[src/rtl/seg_scan_driver.sv]
// Time-multiplexed DIGITS-wide 7-segment driver: prescaled digit scanner,
// per-frame input snapshot, hex glyphs, leading-zero blanking and polarity control.
module seg_scan_driver #(
    parameter int unsigned DIGITS         = 4,
    parameter int unsigned CLK_DIV        = 50000,
    parameter bit          HEX_EN         = 1'b1,
    parameter bit          SEG_ACTIVE_LOW = 1'b0,
    parameter bit          AN_ACTIVE_LOW  = 1'b0
) (
    input  logic                  clk,
    input  logic                  rst_n,
    input  logic                  en,
    input  logic [4*DIGITS-1:0]   value,
    input  logic [DIGITS-1:0]     dp,
    input  logic                  blank_lz,
    output logic [6:0]            seg,
    output logic                  seg_dp,
    output logic [DIGITS-1:0]     an,
    output logic                  frame_tick
);

    localparam int unsigned        IDX_W    = (DIGITS > 1) ? $clog2(DIGITS) : 1;
    localparam int unsigned        PRE_W    = $clog2(CLK_DIV);
    localparam logic [PRE_W-1:0]   PRE_LAST = PRE_W'(CLK_DIV - 1);
    localparam logic [IDX_W-1:0]   IDX_LAST = IDX_W'(DIGITS - 1);

    logic [PRE_W-1:0]    r_presc;
    logic [IDX_W-1:0]    r_idx;
    logic [4*DIGITS-1:0] r_snap_val;
    logic [DIGITS-1:0]   r_snap_dp;
    logic                r_snap_blz;
    logic                r_load_pend;
    logic [6:0]          r_seg;
    logic                r_seg_dp;
    logic [DIGITS-1:0]   r_an;
    logic                r_frame_tick;

    logic                w_digit_wrap;
    logic                w_frame_wrap;
    logic                w_load;
    logic [3:0]          w_nib;
    logic                w_dp_sel;
    logic                w_upper_zero;
    logic                w_blank;
    logic [DIGITS-1:0]   w_onehot;

    function automatic logic [6:0] f_glyph(input logic [3:0] nib);
        logic [6:0] g;
        case (nib)
            4'h0:    g = 7'b0111111;
            4'h1:    g = 7'b0000110;
            4'h2:    g = 7'b1011011;
            4'h3:    g = 7'b1001111;
            4'h4:    g = 7'b1100110;
            4'h5:    g = 7'b1101101;
            4'h6:    g = 7'b1111101;
            4'h7:    g = 7'b0000111;
            4'h8:    g = 7'b1111111;
            4'h9:    g = 7'b1101111;
            4'hA:    g = HEX_EN ? 7'b1110111 : 7'b0000000;
            4'hB:    g = HEX_EN ? 7'b1111100 : 7'b0000000;
            4'hC:    g = HEX_EN ? 7'b0111001 : 7'b0000000;
            4'hD:    g = HEX_EN ? 7'b1011110 : 7'b0000000;
            4'hE:    g = HEX_EN ? 7'b1111001 : 7'b0000000;
            4'hF:    g = HEX_EN ? 7'b1110001 : 7'b0000000;
            default: g = 7'b0000000;
        endcase
        return g;
    endfunction

    assign w_digit_wrap = en && (r_presc == PRE_LAST);
    assign w_frame_wrap = w_digit_wrap && (r_idx == IDX_LAST);
    assign w_load       = en && (r_load_pend || w_frame_wrap);

    // Digit select, one-hot anode, and blanking; scans from the top digit so
    // w_upper_zero holds "this digit and all higher are zero" at each step.
    always_comb begin
        w_nib        = 4'h0;
        w_dp_sel     = 1'b0;
        w_upper_zero = 1'b1;
        w_blank      = 1'b0;
        w_onehot     = '0;
        for (int i = DIGITS - 1; i >= 0; i--) begin
            w_upper_zero = w_upper_zero & (r_snap_val[4*i +: 4] == 4'h0);
            if (IDX_W'(i) == r_idx) begin
                w_onehot[i] = 1'b1;
                w_nib       = r_snap_val[4*i +: 4];
                w_dp_sel    = r_snap_dp[i];
                w_blank     = r_snap_blz && (i != 0) && w_upper_zero;
            end else begin
                w_onehot[i] = 1'b0;
            end
        end
    end

    // Prescaler and digit index; both hold while scanning is disabled.
    always_ff @(posedge clk or negedge rst_n) begin
        if (!rst_n) begin
            r_presc <= '0;
            r_idx   <= '0;
        end else if (en) begin
            if (r_presc == PRE_LAST) begin
                r_presc <= '0;
                r_idx   <= (r_idx == IDX_LAST) ? '0 : r_idx + IDX_W'(1);
            end else begin
                r_presc <= r_presc + PRE_W'(1);
            end
        end else begin
            r_presc <= r_presc;
            r_idx   <= r_idx;
        end
    end

    // Frame snapshot: reloads at frame end, or on the first enabled cycle after a pause.
    always_ff @(posedge clk or negedge rst_n) begin
        if (!rst_n) begin
            r_snap_val  <= '0;
            r_snap_dp   <= '0;
            r_snap_blz  <= 1'b0;
            r_load_pend <= 1'b1;
        end else begin
            if (w_load) begin
                r_snap_val <= value;
                r_snap_dp  <= dp;
                r_snap_blz <= blank_lz;
            end else begin
                r_snap_val <= r_snap_val;
                r_snap_dp  <= r_snap_dp;
                r_snap_blz <= r_snap_blz;
            end
            r_load_pend <= ~en;
        end
    end

    // Registered active-high display outputs; blank whenever scanning is off.
    always_ff @(posedge clk or negedge rst_n) begin
        if (!rst_n) begin
            r_an         <= '0;
            r_seg        <= 7'b0000000;
            r_seg_dp     <= 1'b0;
            r_frame_tick <= 1'b0;
        end else if (en) begin
            r_an         <= w_onehot;
            r_seg        <= w_blank ? 7'b0000000 : f_glyph(w_nib);
            r_seg_dp     <= w_dp_sel;
            r_frame_tick <= w_frame_wrap;
        end else begin
            r_an         <= '0;
            r_seg        <= 7'b0000000;
            r_seg_dp     <= 1'b0;
            r_frame_tick <= 1'b0;
        end
    end

    assign seg        = r_seg ^ {7{SEG_ACTIVE_LOW}};
    assign seg_dp     = r_seg_dp ^ SEG_ACTIVE_LOW;
    assign an         = r_an ^ {DIGITS{AN_ACTIVE_LOW}};
    assign frame_tick = r_frame_tick;

endmodule

[config.mk]
export PLATFORM = ihp-sg13g2
export DESIGN_NAME = seg_scan_driver
export DESIGN_NICKNAME = d
export VERILOG_FILES = /design/src/rtl/seg_scan_driver.sv
export SDC_FILE = /design/constraint.sdc
export NUM_CORES = 1
export LEC_CHECK = 0
export ABC_AREA = 1
export BUFFER_PORTS_ARGS = -buffer_cell sg13g2_buf_2
export CORE_ASPECT_RATIO = 0.6
export CORE_MARGIN = 20
export CORE_UTILIZATION = 41
export CTS_CLUSTER_SIZE = 8
export DETAILED_ROUTE_END_ITERATION = 8
export GPL_ROUTABILITY_DRIVEN = 0
export SLEW_MARGIN = 20
export SYNTH_ARGS = -nofsm -noshare
export SYNTH_HDL_FRONTEND = slang
export SYNTH_SLANG_ARGS = --single-unit
[constraint.sdc]
create_clock -name clk -period 1.3 [get_ports clk]
set_input_delay 0.195 -clock clk [delete_from_list [all_inputs] [get_ports clk]]
set_output_delay 0.195 -clock clk [all_outputs]
set_load 0.01 [all_outputs]
==> results of run 1 <==
-- cell usage after synthesis (2+ instances only) --
master	number
nor3_2	4
nor2b_1	4
nor2_1	28
inv_1	49
nor2_2	2
buf_2	2
dfrbpq_1	53
buf_1	4
nand2_2	2
nand3_1	17
o21ai_1	28
xnor2_1	7
nor3_1	11
a21oi_1	15
inv_2	2
a22oi_1	2
nand2b_1	2
nand2_1	72
-- per-stage QoR --
stage	utilization, %	setup slack, ns	power [mW]	cells	TNS (ns)
5_1_grt	49.6	-0.00556	3.76	380	-0.0217
6_report	49.6	0.130	3.62	380	0
3_5_place_dp	47.4	-0.0115	3.03	364	-0.0139
2_1_floorplan	-	0.193	2.84	306	0
3_3_place_gp	47.4	0.0233	3.02	364	0
4_1_cts	48.8	0.0204	3.63	376	0
-- routing by layer --
metal	global-route usage [%]	share of wire [%]
Metal2	11.5	45
Metal3	10.5	54
Metal4	0	0.76
Metal5	0	0
-- cell families after synthesis --
group	Yosys count	synth area share (%)
AND/OR/NAND/NOR	143	25.0
XOR/XNOR	8	2.52
buffers and inverters	57	7.13
AO/OA/AOI/OAI	45	8.94
flip-flops	53	56.4
-- layout by cell type, fill, tap and decap left out, drive strengths merged --
cell,netlist,final
buf,6,77
nand2,74,74
inv,51,54
dfrbpq,53,53
nor2,30,30
o21ai,28,28
nand3,17,17
a21oi,15,15
nor3,15,15
xnor2,7,7
nor2b,4,4
nand2b,2,2
a22oi,2,2
xor2,1,1
nand4,1,1
-- state kept, by name (all words and copies together), names as in the netlist --
register	flops
seg	7
r_load_pend	1
r_presc	16
an	4
seg_dp	1
r_idx	2
r_snap_blz	1
frame_tick	1
r_snap_val	16
r_snap_dp	4
-- critical path, delay by kind of cell (launching register included) --
kind,cells,cell delay [ns]
AOI/OAI and AO/OA,1,0.09
DFF,1,0.22
buffers and inverters,2,0.25
and+or+nand+nor,7,0.50
-- path summary, 6_finish.rpt --
| kind | to | slack [ns] | cells past startpoint | from |
|---|---|---|---|---|
| worst max register to register | seg[0]$_DFF_PN0_ | 0.13 | 10 | r_idx[0]$_DFFE_PN0P_ |
| worst min-delay path | r_load_pend$_DFF_PN1_ | 0.09 | 1 | en |
| worst min register to register | r_snap_dp[0]$_DFFE_PN0P_ | 0.31 | 2 | r_snap_dp[0]$_DFFE_PN0P_ |
| worst max-delay path | seg[0]$_DFF_PN0_ | 0.13 | 10 | r_idx[0]$_DFFE_PN0P_ |
| max in group asynchronous | r_presc[9]$_DFFE_PN0P_ | 0.71 | 3 | rst_n |
| min in group asynchronous | r_snap_dp[2]$_DFFE_PN0P_ | 0.19 | 1 | rst_n |
-- area by class of cell --
cell class	instances	area share, %
Sequential cell	53	48.5
Multi-Input combinational cell	196	31.9
Timing Repair Buffer	68	11.6
Inverter	51	5.27
Clock buffer	9	2.43
Clock inverter	3	0.304
-- power groups by stage --
stage | logic (mW) | registers (mW) | clock network [mW]
CTS | 0.438 | 2.56 | 0.632
global route | 0.501 | 2.58 | 0.683
global placement | 0.427 | 2.59 | 0
detailed placement | 0.434 | 2.59 | 0
floorplan | 0.271 | 2.57 | 0
finish | 0.443 | 2.56 | 0.612
-- timing repair --
item                                    in CTS  in global routing
gates resized for setup                      1                 14
pin swaps                                    0                  3
endpoints found under the setup margin      12                 28
setup buffers                                0                  5
==> metrics.cfg, run 1 <==
[run_status]
outcome = finished, final reports clean

[critical_path]
critPathMaxFanout = 8
crit_top_cell = nand2_1
start_kind = flip-flop
worstPathRequired_ns = 1.42
crit_chain = buf_2 > nor2_1 > nand2_1 > nand2_1 > nor2_2 > buf_1 > a21oi_1 > nand2_1 > nand2_1 > nor2_1
cpPeakStageDelay_ns = 0.22
cp_slowest_cell = dfrbpq_2
crit_arrival_ns = 1.29
cp-end-kind = flip-flop
crit_type = flip-flop to flip-flop

[die]
core_region_area_mm2 = 0.0108
die_w_um = 177
taps = 0
die_area_mm2 = 0.0216
pin_count = 37
start_util_pct = 42.6
die_h_um = 122
rows = 21

[hold_path]
hold_path_class = input port to flip-flop

[layout]
seqCellArea_mm2 = 0.00260
fill_cells = 651
num_antenna_cells = 0
areaGrowthSynthToFinish_pct = 16.5
multi_input_area_mm2 = 0.00171
final_area_mm2 = 0.00537
layout-drive-gt1-share_pct = 20.0
nNetsFinal = 403

[clock_tree]
ctsRootBufferMaster = buf_4
numClockSinks = 53
numCtsBuffers = 9
cts_hold_buf = 0
htree_levels = 3
cts_tree = built
clock_latency_ns = 0.24
clk_pin_slew_worst_paths_ns = 0.05
clockBufferDepth = 2

[synth]
yosysWarnings = 1
syn_area_mm2 = 0.00461
synth_cells = 306
ys_top_cells_by_area = dfrbpq_1 (56%), nand2_1 (11%), inv_1 (5.8%), o21ai_1 (5.5%), nor2_1 (4.4%)
synth_top_area_share_pct = 56.4
syn_avg_cell_area_um2 = 15.1
yosys.area.top_type = dfrbpq_1
synth_nets = 330
ys.flop_type = dfrbpq_1
ys_ff_latch = 53
ys_types = 20
ys_seq_area_share_pct = 56.4

[drt]
ant_nets = 0
metal3WireLength_mm = 4.38
avgRoutedWirePerCell_um = 21.4
route.layer.metal2.wl_mm = 3.68
wl_metal4_um = 62
vias = 2103
drt-initial-drc-count = 64
viasPerCell = 5.53
dr.pass1.iters = 4
drc = 0
wl_mm = 8.13

[timing]
whs_ns = 0.0902
setup_violations = 0
fin_worst_skew_ns = 0.00630
fmax_mhz = 855
fanout_violations = 0
slew_viol_final = 0
fin_crit_sh_pct = 90.0
slew_headroom_pct = 90.5
grt_setup_unrepaired = true
tightest_slew_ns = 0.239
final_hold_viol_count = 0
fin_crit_ns = 1.17

[grt]
grt_overflow = 0
antenna_found_initial = 0
grt_max_degree = 9
grt.total_usage_pct = 5.47
grt_pass1_wl_mm = 12.9
grt_pass1_vias = 2220

[pwr]
power_leakage_nw = 362
peakVddDrop_uv = 25500
power.switching_fraction_pct = 19.3
power_density_mw_per_mm2 = 674
power_frac_seq_pct = 70.8
combPwrFrac_pct = 12.3
internal_power_mw = 2.92
switching_power_mw = 0.698
clkPwrFrac_pct = 16.9

[placed_design]
dp_hpwl_mm = 6.44
post_dp_cell_area_mm2 = 0.00513
port_buffers = 36

[run]
max-cap-violations = 0

Note: power is estimated with default switching activity, not from simulation.
==> inputs of run 2 (changes only) <==
--- a/config.mk
+++ b/config.mk
@@ -13,6 +13,7 @@
 export CTS_CLUSTER_SIZE = 8
 export DETAILED_ROUTE_END_ITERATION = 8
 export GPL_ROUTABILITY_DRIVEN = 0
+export PLACE_DENSITY = 0.69
 export SLEW_MARGIN = 20
 export SYNTH_ARGS = -nofsm -noshare
 export SYNTH_HDL_FRONTEND = slang
==> run 2 against run 1 <==
Compared with the run above: sequential cell count did not move; clock power fell by 2%; sequential power barely moved; utilization rose by 0.47 points; via count rose by 2.2%; sequential share of layout area fell by 0.45 points; design area rose by 0.95%; first-iteration DRC count rose by 33%; count of clock-buffer cells in the layout did not move; die area did not move; routed wire length rose by 1.6%; maximum frequency fell by 1.1%; critical path type unchanged; critical endpoint is now seg[5]$_DFF_PN0_; largest power group unchanged; highest routed layer unchanged.
==> metrics.cfg, run 2 (same netlist as run 1, synthesis figures left out) <==
[timing]
slew_viol_final = 0  ; unchanged
slew_headroom_pct = 90.6  ; +0.12 points
fanout_violations = 0  ; unchanged
final_hold_viol_count = 0  ; unchanged
fin_crit_sh_pct = 91.0  ; +1.0 points
fin_setup_tns_ns = 0  ; unchanged
fmax_mhz = 845  ; -1.1%
setup_violations = 0  ; unchanged
whs_ns = 0.0925  ; +0.00236 ns
fin_worst_skew_ns = 0.00581  ; -0.000491 ns
fin_crit_ns = 1.18  ; +0.0134 ns
tightest_slew_ns = 0.236  ; -0.00299 ns
grt_setup_unrepaired = true

[grt]
busiest_layer = Metal2
grt_use_metal3_pct = 10.7  ; +0.21 points
grt.total_usage_pct = 5.37  ; -0.10 points
antenna_found_initial = 0  ; unchanged
grt_pass1_wl_mm = 12.9  ; -0.17%
grt_overflow = 0  ; unchanged
grt_max_degree = 9  ; unchanged
use_metal2_pct = 10.7  ; -0.78 points
grt_pass1_vias = 2258  ; +1.7%
metal4_usage_pct = 0  ; unchanged

[layout]
areaGrowthSynthToFinish_pct = 17.6
nNetsFinal = 410  ; +1.7%
fill_cells = 643  ; -1.2%
layout_common_cells = nand2_1 (68), inv_1 (52), dfrbpq_1 (50), buf_2 (43)
num_antenna_cells = 0  ; unchanged
layout_commonest_cell = nand2_1
final_area_mm2 = 0.00542  ; +0.95%
layout-drive-gt1-share_pct = 20.2  ; +0.16 points

[drt]
drc = 0  ; unchanged
dr.pass1.iters = 4  ; unchanged
avgRoutedWirePerCell_um = 21.3  ; -0.26%
vias = 2149  ; +2.2%
wl_mm = 8.26  ; +1.6%
viasPerCell = 5.55  ; +0.34%
ant_nets = 0  ; unchanged
drt-initial-drc-count = 85  ; +33%

[critical_path]
cp-end-kind = flip-flop
crit_arrival_ns = 1.29  ; about the same
r2r_cells = 11  ; +1
crit_type = flip-flop to flip-flop
start_kind = flip-flop
reg2reg_slack_ns = 0.12  ; about the same
worstPathRequired_ns = 1.40  ; -0.02 ns
r2r_start = r_idx[0]$_DFFE_PN0P_
cp_slowest_cell = dfrbpq_2
crit_chain = buf_4 > inv_1 > nand3_1 > nand2_1 > inv_1 > nand2_1 > nand2_1 > nand2_1 > nand2_1 > nor2b_1 > nor3_1
crit_top_cell = nand2_1
critPathMaxFanout = 8  ; unchanged
timing.rr.end = seg[5]$_DFF_PN0_
cpPeakStageDelay_ns = 0.24  ; +0.02 ns

[clock_tree]
numClockSinks = 53  ; unchanged
clock_latency_ns = 0.24  ; about the same
clockBufferDepth = 2  ; unchanged
cts_tree = built
numCtsBuffers = 9  ; unchanged
htree_levels = 3  ; unchanged
ctsRootBufferMaster = buf_4
clk_pin_slew_worst_paths_ns = 0.05  ; about the same

[run]
max-cap-violations = 0  ; unchanged

[placed_design]
dp_hpwl_mm = 6.67  ; +3.5%
port_buffers = 36  ; unchanged
post_dp_cell_area_mm2 = 0.00517  ; +0.78%

[pwr]
power_leakage_nw = 361  ; -0.24%
peakVddDrop_uv = 10500  ; -59%
power_density_mw_per_mm2 = 671  ; -0.47%

[die]
rows = 21  ; unchanged
die_w_um = 177  ; unchanged
core_region_area_mm2 = 0.0108  ; unchanged
die_h_um = 122  ; unchanged
pin_count = 37  ; unchanged
taps = 0  ; unchanged
die_area_mm2 = 0.0216  ; unchanged
start_util_pct = 42.6  ; unchanged

[hold_path]
hp-start = en
hold_path_class = input port to flip-flop
hold_depth = 1  ; unchanged
min_to = r_load_pend$_DFF_PN1_

[run_status]
outcome = finished, final reports clean

## run 2: cell count changes in the layout (fill, tap and decap cells not counted), sizes merged
cell / previous run / this run
buf: 77 / 84
## run 2: cell type report
type                    count  area [um2]  area share [%]
clock buffers               9         131            2.41
clock inverters             3        16.3           0.301
inverters                  51         281            5.19
multi-input cells         196        1720            31.7
flip-flops and latches     53        2600            48.0
repair buffers             75         670            12.4
## run 2: what timing repair did
action	in CTS	in global routing
setup buffers	0	7
pin swaps	0	7
hold buffers	0	0
resized for setup	0	15
setup endpoints to repair	1	23
## run 2: metrics by stage
step	setup slack [ns]	power (mW)	utilization [%]	std cells
after floorplan	0.193	2.84	-	306
after global placement	0.0868	3.02	47.8	368
after detailed placement	0.00135	3.03	47.8	368
after CTS	-0.00367	3.63	49.1	380
after global routing	-0.0101	3.78	50.1	387
final	0.117	3.64	50.1	387
## run 2: worst max path at each step
| stage | from | endpoint | slack, ns | depth (start not counted) |
|---|---|---|---|---|
| 3_5_place_dp | r_idx[0]$_DFFE_PN0P_ | seg[0]$_DFF_PN0_ | 0.001 | 10 |
| 5_1_grt | r_idx[0]$_DFFE_PN0P_ | seg[5]$_DFF_PN0_ | -0.01 | 11 |
| 2_1_floorplan | r_presc[0]$_DFFE_PN0P_ | r_presc[15]$_DFFE_PN0P_ | 0.19 | 8 |
| 6_report | r_idx[0]$_DFFE_PN0P_ | seg[5]$_DFF_PN0_ | 0.12 | 11 |
| 4_1_cts | r_idx[0]$_DFFE_PN0P_ | seg[0]$_DFF_PN0_ | -0.004 | 10 |
| 3_3_place_gp | r_idx[0]$_DFFE_PN0P_ | seg[1]$_DFF_PN0_ | 0.09 | 9 |
## run 2: critical path: cells and delay by family (launching register included)
family                 cells  cell delay [ns]
AND/OR/NAND/NOR            8             0.58
buffers and inverters      3             0.25
flip-flops                 1             0.24
## run 2: report_power, final
group	internal [mW]	total, mW	switching, mW
clock	0.262	0.601	0.338
sequential	2.48	2.57	0.0902
combinational	0.201	0.469	0.268
total	2.94	3.64	0.696
## run 2: routing by layer
metal,wire [um],share of wire (%)
Metal5,0,0
Metal2,3550,43
Metal4,192,2.3
Metal3,4510,55
==> inputs of run 3 (changes only) <==
--- a/config.mk
+++ b/config.mk
@@ -6,13 +6,14 @@
 export NUM_CORES = 1
 export LEC_CHECK = 0
 export ABC_AREA = 1
-export BUFFER_PORTS_ARGS = -buffer_cell sg13g2_buf_2
+export BUFFER_PORTS_ARGS = -buffer_cell sg13g2_buf_4
 export CORE_ASPECT_RATIO = 0.6
 export CORE_MARGIN = 20
 export CORE_UTILIZATION = 41
 export CTS_CLUSTER_SIZE = 8
 export DETAILED_ROUTE_END_ITERATION = 8
 export GPL_ROUTABILITY_DRIVEN = 0
+export MAX_ROUTING_LAYER = Metal4
 export PLACE_DENSITY = 0.69
 export SLEW_MARGIN = 20
 export SYNTH_ARGS = -nofsm -noshare
==> run 3 against run 2 <==
Compared with the run above: combinational power about the same; clock skew about the same; die area did not move; highest routed layer unchanged; sequential power hardly changed; clock power down 0.8%; count of clock-buffer cells in the layout is the same; largest cell class unchanged; non-clock buffer count is 7 lower; routed wire length is 3.1% lower; critical path depth is 1 lower; sequential share of layout area is 0.79 points lower; largest power group unchanged.
==> metrics.cfg, run 3 (same netlist as run 1, synthesis figures left out) <==
[run_status]
outcome = finished, final reports clean

[timing]
final_hold_viol_count = 0  ; unchanged
fin_setup_tns_ns = 0  ; unchanged
fin_crit_ns = 1.22  ; +0.0321 ns
tightest_slew_ns = 0.220  ; -0.0157 ns
fin_worst_skew_ns = 0.00580  ; -0.0000143 ns
slew_headroom_pct = 91.2  ; +0.63 points
fanout_violations = 0  ; unchanged
slew_viol_final = 0  ; unchanged
setup_violations = 0  ; unchanged
grt_setup_unrepaired = false
fin_crit_sh_pct = 93.5  ; +2.5 points
fmax_mhz = 823  ; -2.6%

[die]
die_h_um = 122  ; unchanged
pin_count = 37  ; unchanged
taps = 0  ; unchanged
core_region_area_mm2 = 0.0108  ; unchanged
start_util_pct = 42.6  ; unchanged
die_w_um = 177  ; unchanged
rows = 21  ; unchanged
die_area_mm2 = 0.0216  ; unchanged

[clock_tree]
cts_setup_buffers = 0  ; unchanged
cts_hold_buf = 0  ; unchanged
clockBufferDepth = 2  ; unchanged
clock_latency_ns = 0.24  ; about the same
htree_levels = 3  ; unchanged
clk_pin_slew_worst_paths_ns = 0.05  ; about the same
numClockSinks = 53  ; unchanged
ctsResizeCount = 0  ; unchanged
cts_tree = built
ctsRootBufferMaster = buf_4
numCtsBuffers = 9  ; unchanged

[critical_path]
crit_arrival_ns = 1.35  ; +0.06 ns
start_kind = flip-flop
cp_slowest_cell = dfrbpq_2
crit_chain = buf_2 > nor2_2 > nand2_1 > nand2_1 > nor2_1 > nand2_1 > nand2_1 > nand2_1 > a21oi_1 > nor2_1
worstPathRequired_ns = 1.43  ; +0.03 ns
cp-end-kind = flip-flop
r2r_start = r_idx[0]$_DFFE_PN0P_
critPathTopFamily = simple AND/OR/NAND/NOR gates
crit_top_cell = nand2_1
critPathMaxFanout = 8  ; unchanged
critical_path_buf_inv_count = 1  ; -2
crit_type = flip-flop to flip-flop
startpoint = r_idx[0]$_DFFE_PN0P_
cpPeakStageDelay_ns = 0.24  ; about the same

[placed_design]
port_buffers = 36  ; unchanged
dp_hpwl_mm = 6.56  ; -1.6%

[hold_path]
hp-start = en
hold_path_class = input port to flip-flop

[layout]
seqCellArea_mm2 = 0.00260  ; about the same
multi_input_area_mm2 = 0.00169  ; -1.7%
layout_common_cells = nand2_1 (71), inv_1 (52), dfrbpq_1 (51), buf_4 (46), o21ai_1 (28)
nNetsFinal = 403  ; -1.7%
num_antenna_cells = 0  ; unchanged
layout-drive-gt1-share_pct = 17.4  ; -2.8 points
utilization_pct = 50.9  ; +0.80 points
fill_cells = 641  ; -0.31%
layout_commonest_cell = nand2_1
areaGrowthSynthToFinish_pct = 19.5

[drt]
viasPerCell = 5.49  ; -1.1%
wl_mm = 8.00  ; -3.1%
dr.pass1.iters = 4  ; unchanged
ant_nets = 0  ; unchanged
avgRoutedWirePerCell_um = 21.0  ; -1.4%
drc = 0  ; unchanged
vias = 2087  ; -2.9%
drt-initial-drc-count = 41  ; -52%

[run]
max-cap-violations = 0  ; unchanged

[pwr]
peakVddDrop_uv = 6110  ; -42%
power_leakage_nw = 358  ; -0.68%
power_density_mw_per_mm2 = 659  ; -1.7%

[grt]
antenna_found_initial = 0  ; unchanged
grt.total_usage_pct = 7.65  ; +2.3 points
grt_max_degree = 9  ; unchanged
grt_pass1_vias = 2298  ; +1.8%
grt_pass1_wl_mm = 13.2  ; +2.3%
grt_overflow = 0  ; unchanged

run 3: cell count changes in the layout (fill, tap and decap cells not counted), sizes merged:
cell,previous run,this run
buf,84,77
run 3: per-layer routing:
metal   track usage, %  routed length (um)
Metal2            11.1                3570
Metal5               -                   0
Metal4               0                  48
Metal3            10.7                4380
run 3: metrics by stage:
step           hold slack [ns]  setup WS (ns)  cell area, um2  std cells  power, mW
6_report                0.0678         0.0844            5500        380       3.63
5_1_grt                 0.0417         0.0114            5500        380       3.79
4_1_cts                 0.0571         0.0237            5490        380       3.65
3_5_place_dp             0.290         0.0401            5350        368       3.06
3_3_place_gp             0.287         0.0590            5350        368       3.05
2_1_floorplan            0.227          0.193            4610        306       2.84
run 3: power by group:
part,internal (mW),switching (mW),total [mW]
Sequential,2.47,0.0973,2.57
Combinational,0.215,0.252,0.466
Clock,0.262,0.334,0.596
Total,2.95,0.683,3.63
run 3: layout make-up:
class	count	area share (%)
inverters	51	5.11
flip-flops and latches	53	47.2
clock inverters	3	0.297
clock buffers	9	2.37
repair buffers	68	14.3
multi-input cells	196	30.7
run 3: path summary, 6_finish.rpt:
path	end	slack [ns]	depth (start not counted)
max	seg[0]$_DFF_PN0_	0.08	10
min	r_load_pend$_DFF_PN1_	0.07	1
max in group asynchronous	r_presc[9]$_DFFE_PN0P_	0.72	3
min in group asynchronous	r_snap_dp[2]$_DFFE_PN0P_	0.16	1
max reg2reg	seg[0]$_DFF_PN0_	0.08	10
min reg2reg	r_presc[10]$_DFFE_PN0P_	0.30	1
